`src/rtl/jpl_foc_inv_clarke_if.sv`:
```
// Handshake and data bundle for the inverse Clarke stage: start/alpha/beta in,
// busy/done/phase voltages/saturation flag out.
interface jpl_foc_inv_clarke_if #(
  parameter int unsigned B = 12
);
  logic                start;
  logic signed [B-1:0] valpha;
  logic signed [B-1:0] vbeta;
  logic                busy;
  logic                done;
  logic signed [B-1:0] va;
  logic signed [B-1:0] vb;
  logic signed [B-1:0] vc;
  logic                sat;

  modport master (
    output start, valpha, vbeta,
    input  busy, done, va, vb, vc, sat
  );

  modport slave (
    input  start, valpha, vbeta,
    output busy, done, va, vb, vc, sat
  );
endinterface

```
`src/rtl/jpl_foc_inv_clarke.sv`:
```
// Inverse Clarke transform (alpha,beta) -> (a,b,c) with a serial shift-add
// multiply by sqrt(3)/2 and saturated b/c outputs.
module jpl_foc_inv_clarke #(
  parameter int unsigned B         = 12,
  parameter int unsigned K_W       = 12,
  parameter int unsigned K_SQRT3_2 = 3547
) (
  input  logic                  i_clk,
  input  logic                  i_rst_n,
  jpl_foc_inv_clarke_if.slave   bus
);
  localparam int unsigned AW = B + K_W + 1;
  localparam int unsigned SW = B + 2;
  localparam int unsigned CW = (K_W > 1) ? $clog2(K_W) : 1;

  localparam logic [K_W-1:0]       KC       = K_W'(K_SQRT3_2);
  localparam logic [CW-1:0]        CNT_LAST = CW'(K_W - 1);
  localparam logic signed [AW-1:0] RND      = {{(AW-K_W){1'b0}}, 1'b1, {(K_W-1){1'b0}}};
  localparam logic signed [SW-1:0] MAXV     = {3'b000, {(B-1){1'b1}}};
  localparam logic signed [SW-1:0] MINV     = {3'b111, {(B-1){1'b0}}};

  typedef enum logic [1:0] {IDLE, MUL, SUM} state_t;

  state_t state, state_nx;
  logic   load, mul_step, sum_step;

  logic signed [B-1:0]  valpha_q, vbeta_q;
  logic signed [AW-1:0] acc;
  logic [CW-1:0]        cnt;

  logic signed [AW-1:0] vbeta_x, addend, prod_full;
  logic signed [SW-1:0] valpha_x, half, prod, vb_w, vc_w;
  logic signed [B-1:0]  vb_s, vc_s;
  logic                 vb_clip, vc_clip;

  always_ff @(posedge i_clk or negedge i_rst_n) begin
    if (!i_rst_n) state <= IDLE;
    else          state <= state_nx;
  end

  always_comb begin
    state_nx = state;
    case (state)
      IDLE:    if (bus.start) state_nx = MUL;
      MUL:     if (cnt == CNT_LAST) state_nx = SUM;
      SUM:     state_nx = IDLE;
      default: state_nx = IDLE;
    endcase
  end

  always_comb begin
    bus.busy = (state != IDLE);
    load     = (state == IDLE) && bus.start;
    mul_step = (state == MUL);
    sum_step = (state == SUM);
  end

  // Both extensions are built as signed vectors first so the arithmetic
  // shifts below replicate the sign bit instead of shifting in zeros.
  always_comb begin
    vbeta_x   = {{(AW-B){vbeta_q[B-1]}}, vbeta_q};
    addend    = vbeta_x <<< cnt;
    prod_full = (acc + RND) >>> K_W;
    prod      = prod_full[SW-1:0];
    valpha_x  = {{2{valpha_q[B-1]}}, valpha_q};
    half      = valpha_x >>> 1;
    vb_w      = prod - half;
    vc_w      = -half - prod;
    vb_clip   = (vb_w > MAXV) || (vb_w < MINV);
    vc_clip   = (vc_w > MAXV) || (vc_w < MINV);
    vb_s      = (vb_w > MAXV) ? MAXV[B-1:0] : (vb_w < MINV) ? MINV[B-1:0] : vb_w[B-1:0];
    vc_s      = (vc_w > MAXV) ? MAXV[B-1:0] : (vc_w < MINV) ? MINV[B-1:0] : vc_w[B-1:0];
  end

  always_ff @(posedge i_clk or negedge i_rst_n) begin
    if (!i_rst_n) begin
      valpha_q <= '0;
      vbeta_q  <= '0;
      acc      <= '0;
      cnt      <= '0;
      bus.done <= 1'b0;
      bus.va   <= '0;
      bus.vb   <= '0;
      bus.vc   <= '0;
      bus.sat  <= 1'b0;
    end else begin
      bus.done <= sum_step;
      if (load) begin
        valpha_q <= bus.valpha;
        vbeta_q  <= bus.vbeta;
        acc      <= '0;
        cnt      <= '0;
      end
      if (mul_step) begin
        if (KC[cnt]) acc <= acc + addend;
        cnt <= cnt + CW'(1);
      end
      if (sum_step) begin
        bus.va  <= valpha_q;
        bus.vb  <= vb_s;
        bus.vc  <= vc_s;
        bus.sat <= vb_clip || vc_clip;
      end
    end
  end
endmodule

```
`src/flat_wrapper.sv`:
```
// flat-port wrapper written by rule: the top's interface ports become plain ports
module jpl_foc_inv_clarke_flat 
#(
  parameter int unsigned B         = 12,
  parameter int unsigned K_W       = 12,
  parameter int unsigned K_SQRT3_2 = 3547
)
  (i_clk, i_rst_n, bus_start, bus_valpha, bus_vbeta, bus_busy, bus_done, bus_va, bus_vb, bus_vc, bus_sat);
  jpl_foc_inv_clarke_if #(.B(B)) bus_i ();
  input  logic i_clk;
  input  logic i_rst_n;
  input wire logic [$bits(bus_i.start)-1:0] bus_start;
  input wire logic [$bits(bus_i.valpha)-1:0] bus_valpha;
  input wire logic [$bits(bus_i.vbeta)-1:0] bus_vbeta;
  output wire logic [$bits(bus_i.busy)-1:0] bus_busy;
  output wire logic [$bits(bus_i.done)-1:0] bus_done;
  output wire logic [$bits(bus_i.va)-1:0] bus_va;
  output wire logic [$bits(bus_i.vb)-1:0] bus_vb;
  output wire logic [$bits(bus_i.vc)-1:0] bus_vc;
  output wire logic [$bits(bus_i.sat)-1:0] bus_sat;
  assign bus_i.start = bus_start;
  assign bus_i.valpha = bus_valpha;
  assign bus_i.vbeta = bus_vbeta;
  assign bus_busy = bus_i.busy;
  assign bus_done = bus_i.done;
  assign bus_va = bus_i.va;
  assign bus_vb = bus_i.vb;
  assign bus_vc = bus_i.vc;
  assign bus_sat = bus_i.sat;
  jpl_foc_inv_clarke #(.B(B), .K_W(K_W), .K_SQRT3_2(K_SQRT3_2)) u_core (.i_clk(i_clk), .i_rst_n(i_rst_n), .bus(bus_i));
endmodule
```
`config.mk`:
```
export PLATFORM = ihp-sg13g2
export DESIGN_NAME = jpl_foc_inv_clarke_flat
export DESIGN_NICKNAME = d
export VERILOG_FILES = /design/src/rtl/jpl_foc_inv_clarke_if.sv /design/src/rtl/jpl_foc_inv_clarke.sv /design/src/flat_wrapper.sv
export SDC_FILE = /design/constraint.sdc
export NUM_CORES = 1
export LEC_CHECK = 0
export BUFFER_PORTS_ARGS = -buffer_cell sg13g2_buf_2
export CORE_MARGIN = 24
export CORE_UTILIZATION = 45
export CTS_BUF_LIST = sg13g2_buf_4 sg13g2_buf_8
export DETAILED_ROUTE_END_ITERATION = 16
export PLACE_DENSITY = 0.67
export REMOVE_ABC_BUFFERS = 1
export SYNTH_ARGS = -nofsm -noshare
export SYNTH_HDL_FRONTEND = slang
export SYNTH_SLANG_ARGS = --single-unit
```
`constraint.sdc`:
```
create_clock -name i_clk -period 3.19 [get_ports i_clk]
set_clock_uncertainty 0.2 [all_clocks]
set_input_delay 0.4785 -clock i_clk [delete_from_list [all_inputs] [get_ports i_clk]]
set_output_delay 0.4785 -clock i_clk [all_outputs]
set_load 0.02 [all_outputs]
```
==> results of run 1 <==
-- cell usage in the layout, fill, tap and decap left out, drive strengths merged --
cell / n
a21o: 22
a21oi: 77
a221oi: 13
a22oi: 17
and2: 29
and3: 5
and4: 4
buf: 221
dfrbpq: 93
inv: 62
mux2: 56
mux4: 6
nand2: 108
nand2b: 14
nand3: 39
nand3b: 11
nand4: 16
nor2: 94
nor2b: 17
nor3: 36
nor4: 3
o21ai: 128
or2: 7
or3: 4
or4: 4
xnor2: 56
xor2: 15
-- sequential cells by signal, summed over array words and instances, names as in the netlist --
register	flops
u_core.vbeta_q	12
u_core.cnt	4
u_core.valpha_q	12
u_core.bus.va	12
u_core.bus.done	1
u_core.bus.vc	12
u_core.state	2
u_core.acc	25
u_core.bus.sat	1
u_core.bus.vb	12
-- worst max-delay path by stage --
stage | start | to | slack, ns | depth (start not counted)
6_report | u_core.acc[12] | u_core.bus.sat | 0.13 | 21
5_1_grt | u_core.acc[12] | u_core.bus.sat | -0.10 | 21
4_1_cts | u_core.acc[12] | u_core.bus.vc[0] | 0.009 | 19
3_5_place_dp | u_core.acc[12] | u_core.bus.vb[5] | -0.05 | 19
3_3_place_gp | u_core.acc[13] | u_core.bus.vb[5] | 0.005 | 19
2_1_floorplan | u_core.acc[12] | u_core.bus.sat | -0.04 | 16
-- stage by stage --
step | area, sq um | std cells | setup TNS [ns] | hold slack [ns] | worst slack [ns]
after floorplan | 13100 | 933 | -0.04342 | 0.09894 | -0.04342
after global placement | 14560 | 1110 | 0 | 0.07224 | 0.004920
after detailed placement | 14560 | 1110 | -0.1762 | 0.07633 | -0.05313
after CTS | 14990 | 1132 | 0 | 0.08498 | 0.008831
after global routing | 15370 | 1157 | -0.4689 | 0.09771 | -0.1002
final | 15370 | 1157 | 0 | 0.08066 | 0.1252
-- per-layer routing --
layer	global-route usage (%)	wire length (um)
Metal4	0	656
Metal5	0	33
Metal3	11.46	11900
Metal2	16.59	14140
-- cell type report --
| cell class | instances | area (sq um) | share of cell area, % |
|---|---|---|---|
| Clock buffer | 17 | 401.0 | 2.609 |
| Clock inverter | 3 | 16.33 | 0.1063 |
| Multi-Input combinational cell | 781 | 8346 | 54.31 |
| Sequential cell | 93 | 4563 | 29.69 |
| Inverter | 59 | 321.1 | 2.090 |
| Timing Repair Buffer | 204 | 1720 | 11.19 |
-- worst max-delay path: stages (launching register included) --
cell	delay, ns
dfrbpq_2	0.21
and3_2	0.17
nand2_1	0.08
xor2_1	0.23
nor2_1	0.09
o21ai_1	0.13
a221oi_1	0.16
buf_1	0.10
buf_1	0.08
nor3_1	0.12
buf_1	0.13
nand3_1	0.17
nor3_2	0.12
inv_1	0.08
a21oi_1	0.11
nor3_2	0.07
buf_8	0.09
nor2_2	0.06
or4_1	0.17
buf_1	0.12
nand3b_1	0.12
mux2_1	0.14
-- timing repair --
| item | in CTS | in global routing |
|---|---|---|
| resized for setup | 0 | 38 |
| setup endpoints to repair | 6 | 29 |
| setup buffers | 2 | 25 |
| pin swaps | 1 | 32 |
-- cells by family after synthesis --
kind of cell	after synthesis	synth area share (%)
and+or+nand+nor	391	24.21
buffers and inverters	137	8.017
muxes	62	8.970
DFF	93	32.79
xor gates and xnor gates	71	7.416
AOI/OAI and AO/OA	257	18.60
==> results.tsv, run 1 <==
metric	value	unit
outcome	finished with violations	
failing checks	fanout limit	
Crit Reg-Reg Endpoint	u_core.bus.sat	
Yosys top cell by area	dfrbpq_1	
share of layout cells above drive strength 1	13.31	%
Tcrit/Tclk final	96.08	%
vias	7202	
Die Y	223.7	um
GRT Overall Usage	6.882	%
max-fanout violation count	1	
Starting Density	46.50	%
hold endpoint	u_core.bus.vc[8]	
clock latency on the worst-skew pair	0.24	ns
hold depth	2	
most common cell in the synthesized netlist	o21ai_1	
H-tree Lvls	4	
CTS sink cnt	93	
sequential area share after synthesis	32.79	%
minimum clock period	3.065	ns
drt drc	0	
Synth cell types	37	
f_max	326.3	MHz
top cells by area, synth	dfrbpq_1, o21ai_1, mux2_1, xnor2_1, nand2_1	
Synth top cells by count	o21ai_1, nand2_1, dfrbpq_1, nor2_1, a21oi_1	
die area	50060	sq um
first-pass GRT wire length	42.06	mm
drt first-iter violations	406	
floorplan core area	29880	sq um
YS warnings	1	
r2r worst-path depth	21	
DP HPWL	21.12	mm
register-to-register setup slack	0.13	ns
synthesized instance count	1011	
total gr overflow	0	
die width	223.7	um
flip-flop and latch count after synthesis	93	
Critical Path RT	3.11	ns
syn avg cell area	13.75	sq um
RR Startpoint	u_core.acc[12]	
Hold Crit Class	register to register	
area share of the largest cell type after synthesis	32.79	%
port buffer count	65	
min-delay src	u_core.bus.vc[8]	
Pins Over Slew Limit	0	
CTS root buf	buf_8	
Worst Max-Slew Pin Slew	0.3832	ns
Fillers	1792	
startpoint types	register	
Post-DRT Antenna Nets	0	
RSZ-0062 raised after global routing	true	
Routed WL	26.72	mm
fin nets	1183	
Bufs on Longest Clock Path	2	
Synth Flop Type	dfrbpq_1	
Vias/cell	6.225	
TritonCTS buffer count	17	
vias in the first global route	6997	
relative slew slack	84.72	%
Routed wire per std cell	23.10	um
DRT Pass-1 Iters	5	
n_taps	0	
io pins	66	
Max Cap Viol	0	
area grow syn2layout	10.59	%
critical path peak fanout	7	
pin count of the biggest net entering global routing	17	
initial antenna violation count	0	
Final Core Density	51.43	%
CP Capture Type	register	
Std-Cell Rows	45	
Data arrival, critical path	2.99	ns
CTS tree	done	
Ant. Diodes	0	
cts hold-fix bufs	0	
CTS clk-pin slew, worst paths	0.03	ns
Setup CP Type	register to register	
cell area after synthesis	13900	sq um
endpoints failing setup	0	
Final Hold Viols	0	
RePlAce Congestion	0.5215	
Power of run 1 is not shown: default switching activity piles up to over one toggle a cycle in this logic, so the estimate is an artifact.
==> inputs of run 2 (changes only) <==
- ABC_AREA: not set -> 1
- PLACE_DENSITY: 0.67 -> 0.68
==> results.tsv, run 2 <==
metric	value	unit	change
outcome	finished with violations		
failing checks	fanout limit		
Worst Max-Slew Pin Slew	0.2719	ns	-0.1113 ns
top cells by area, synth	dfrbpq_1, nand2_1, o21ai_1, nand3_1, nor2_1		
Std-Cell Rows	42		-6.7%
Fillers	1541		-14%
vias	6402		-11%
Post-DRT Antenna Nets	0		unchanged
startpoint types	register		
area share of the largest cell type after synthesis	38.64	%	+5.9 points
synthesized instance count	896		-11%
CTS clk-pin slew, worst paths	0.03	ns	about the same
Max Cap Viol	0		unchanged
Routed wire per std cell	20.49	um	-11%
Die Y	209.9	um	-6.2%
endpoints failing setup	0		unchanged
die width	209.9	um	-6.2%
Critical Path RT	3.10	ns	about the same
fin nets	1153		-2.5%
port buffer count	65		unchanged
Routed WL	23.09	mm	-14%
CTS root buf	buf_8		
Final Hold Viols	0		unchanged
Starting Density	45.92	%	-0.59 points
Setup CP Type	register to register		
Synth cell types	35		-5.4%
Hold Slack	0.08848	ns	+0.007818 ns
Multi-input gate area	6240	sq um	-25%
total gr overflow	0		unchanged
DP HPWL	17.06	mm	-19%
drt first-iter violations	322		-21%
Bufs on Longest Clock Path	2		unchanged
CTS sink cnt	93		unchanged
cts hold-fix bufs	0		unchanged
drt drc	0		unchanged
first-pass GRT wire length	34.31	mm	-18%
CTS tree	done		
f_max	317.7	MHz	-2.6%
n_taps	0		unchanged
most frequent cells in the layout	buf_1, nand2_1, inv_1, dfrbpq_1, o21ai_1		
vias in the first global route	5907		-16%
RePlAce Congestion	0.5131		-1.6%
Data arrival, critical path	3.06	ns	+0.07 ns
commonest non-fill, non-tap cell in the layout	buf_1		
Yosys top cell by area	dfrbpq_1		
Hold Crit Class	register to register		
Ant. Diodes	0		unchanged
die area	44050	sq um	-12%
most common cell in the synthesized netlist	nand2_1		
Reg with most FFs	u_core.acc		
Synth Flop Type	dfrbpq_1		
GRT Overall Usage	6.476	%	-0.41 points
relative slew slack	89.16	%	+4.4 points
Storage cell area	4565	sq um	about the same
TritonCTS buffer count	17		unchanged
area grow syn2layout	17.13	%	
initial antenna violation count	0		unchanged
H-tree Lvls	4		unchanged
DRT Pass-1 Iters	5		unchanged
Vias/cell	5.681		-8.7%
max-fanout violation count	1		unchanged
critical path peak fanout	7		unchanged
Slowest cell on crit path	dfrbpq_2		
share of layout cells above drive strength 1	17.13	%	+3.8 points
cell area after synthesis	11790	sq um	-15%
CP Capture Type	register		
syn avg cell area	13.16	sq um	-4.3%
Synth top cells by count	nand2_1, inv_1, dfrbpq_1, nor2_1, o21ai_1		
pin count of the biggest net entering global routing	17		unchanged
Pins Over Slew Limit	0		unchanged
minimum clock period	3.148	ns	+0.08309 ns
Top delay family on crit path	buffers and inverters		
largest stage delay on the critical path	0.21	ns	-0.02 ns
floorplan core area	25680	sq um	-14%
RSZ-0062 raised after global routing	true		
io pins	66		unchanged
sequential area share after synthesis	38.64	%	+5.9 points
Worst Path Buf+Inv	19		+13
Tcrit/Tclk final	98.68	%	+2.6 points
max FFs per register	25		unchanged
clock latency on the worst-skew pair	0.24	ns	about the same
Most Frequent Cell on Critical Path	buf_1		
YS warnings	1		unchanged
flip-flop and latch count after synthesis	93		unchanged
run 2: cell types whose count changed after synthesis, sizes merged, moves of 23 or more:
cell	change
mux2	-43
nand2	+100
nor3	-35
inv	+47
and2	-23
nand3	+31
o21ai	-49
buf	-42
xnor2	-23
run 2: area by class of cell:
class                   count  area share [%]
multi-input cells         661           45.18
flip-flops and latches     93           33.05
repair buffers            247           14.33
inverters                 106           4.414
clock buffers              17           2.903
clock inverters             3          0.1182
run 2: stage by stage:
step / setup WS (ns) / util (%) / setup TNS (ns) / std cells / area (sq um)
after CTS: 0.002514 / 49.82 / 0 / 1007 / 12790
after global routing: -0.2077 / 53.78 / -1.304 / 1127 / 13810
after detailed placement: 0.008841 / 48.19 / 0 / 987 / 12380
after floorplan: 0.3168 / - / 0 / 860 / 11310
after global placement: 0.06976 / 48.19 / 0 / 987 / 12380
final: 0.04206 / 53.78 / 0 / 1127 / 13810
run 2: worst min-delay path: stages (launching register included):
cell and delay (ns):
dfrbpq_1 0.17, nand2_1 0.04, o21ai_1 0.04
run 2: final timing paths:
| kind | end | depth (start not counted) | from | slack [ns] |
|---|---|---|---|---|
| setup / recovery | u_core.acc[9] | 33 | u_core.cnt[0] | 0.04 |
| hold / removal | u_core.bus.va[3] | 2 | u_core.bus.va[3] | 0.09 |
| setup reg to reg | u_core.acc[9] | 33 | u_core.cnt[0] | 0.04 |
| hold reg to reg | u_core.bus.va[3] | 2 | u_core.bus.va[3] | 0.09 |
| max in group asynchronous | u_core.bus.vb[1] | 4 | i_rst_n | 1.82 |
| min in group asynchronous | u_core.acc[21] | 2 | i_rst_n | 0.45 |
run 2: repair_timing:
action                                  CTS  global route
endpoints found under the setup margin    0            26
endpoints found under the hold margin     0             0
gates resized for setup                   0            40
setup buffers                             0           120
run 2: logic make-up after synthesis:
logic type      share of synthesized area, %
mux                                    2.016
compound gates                         13.64
buf+inv                                9.218
simple gates                           31.56
xor+xnor                               4.924
flops                                  38.64
run 2: per-layer routing:
layer	vias to the layer above	wire length, um	track usage (%)
Metal1	3416	-	-
Metal2	2815	12070	15.37
Metal4	2	1070	0.03939
Metal3	169	9941	10.94
Metal5	-	8	0
Power of run 2 is left out for the same reason.
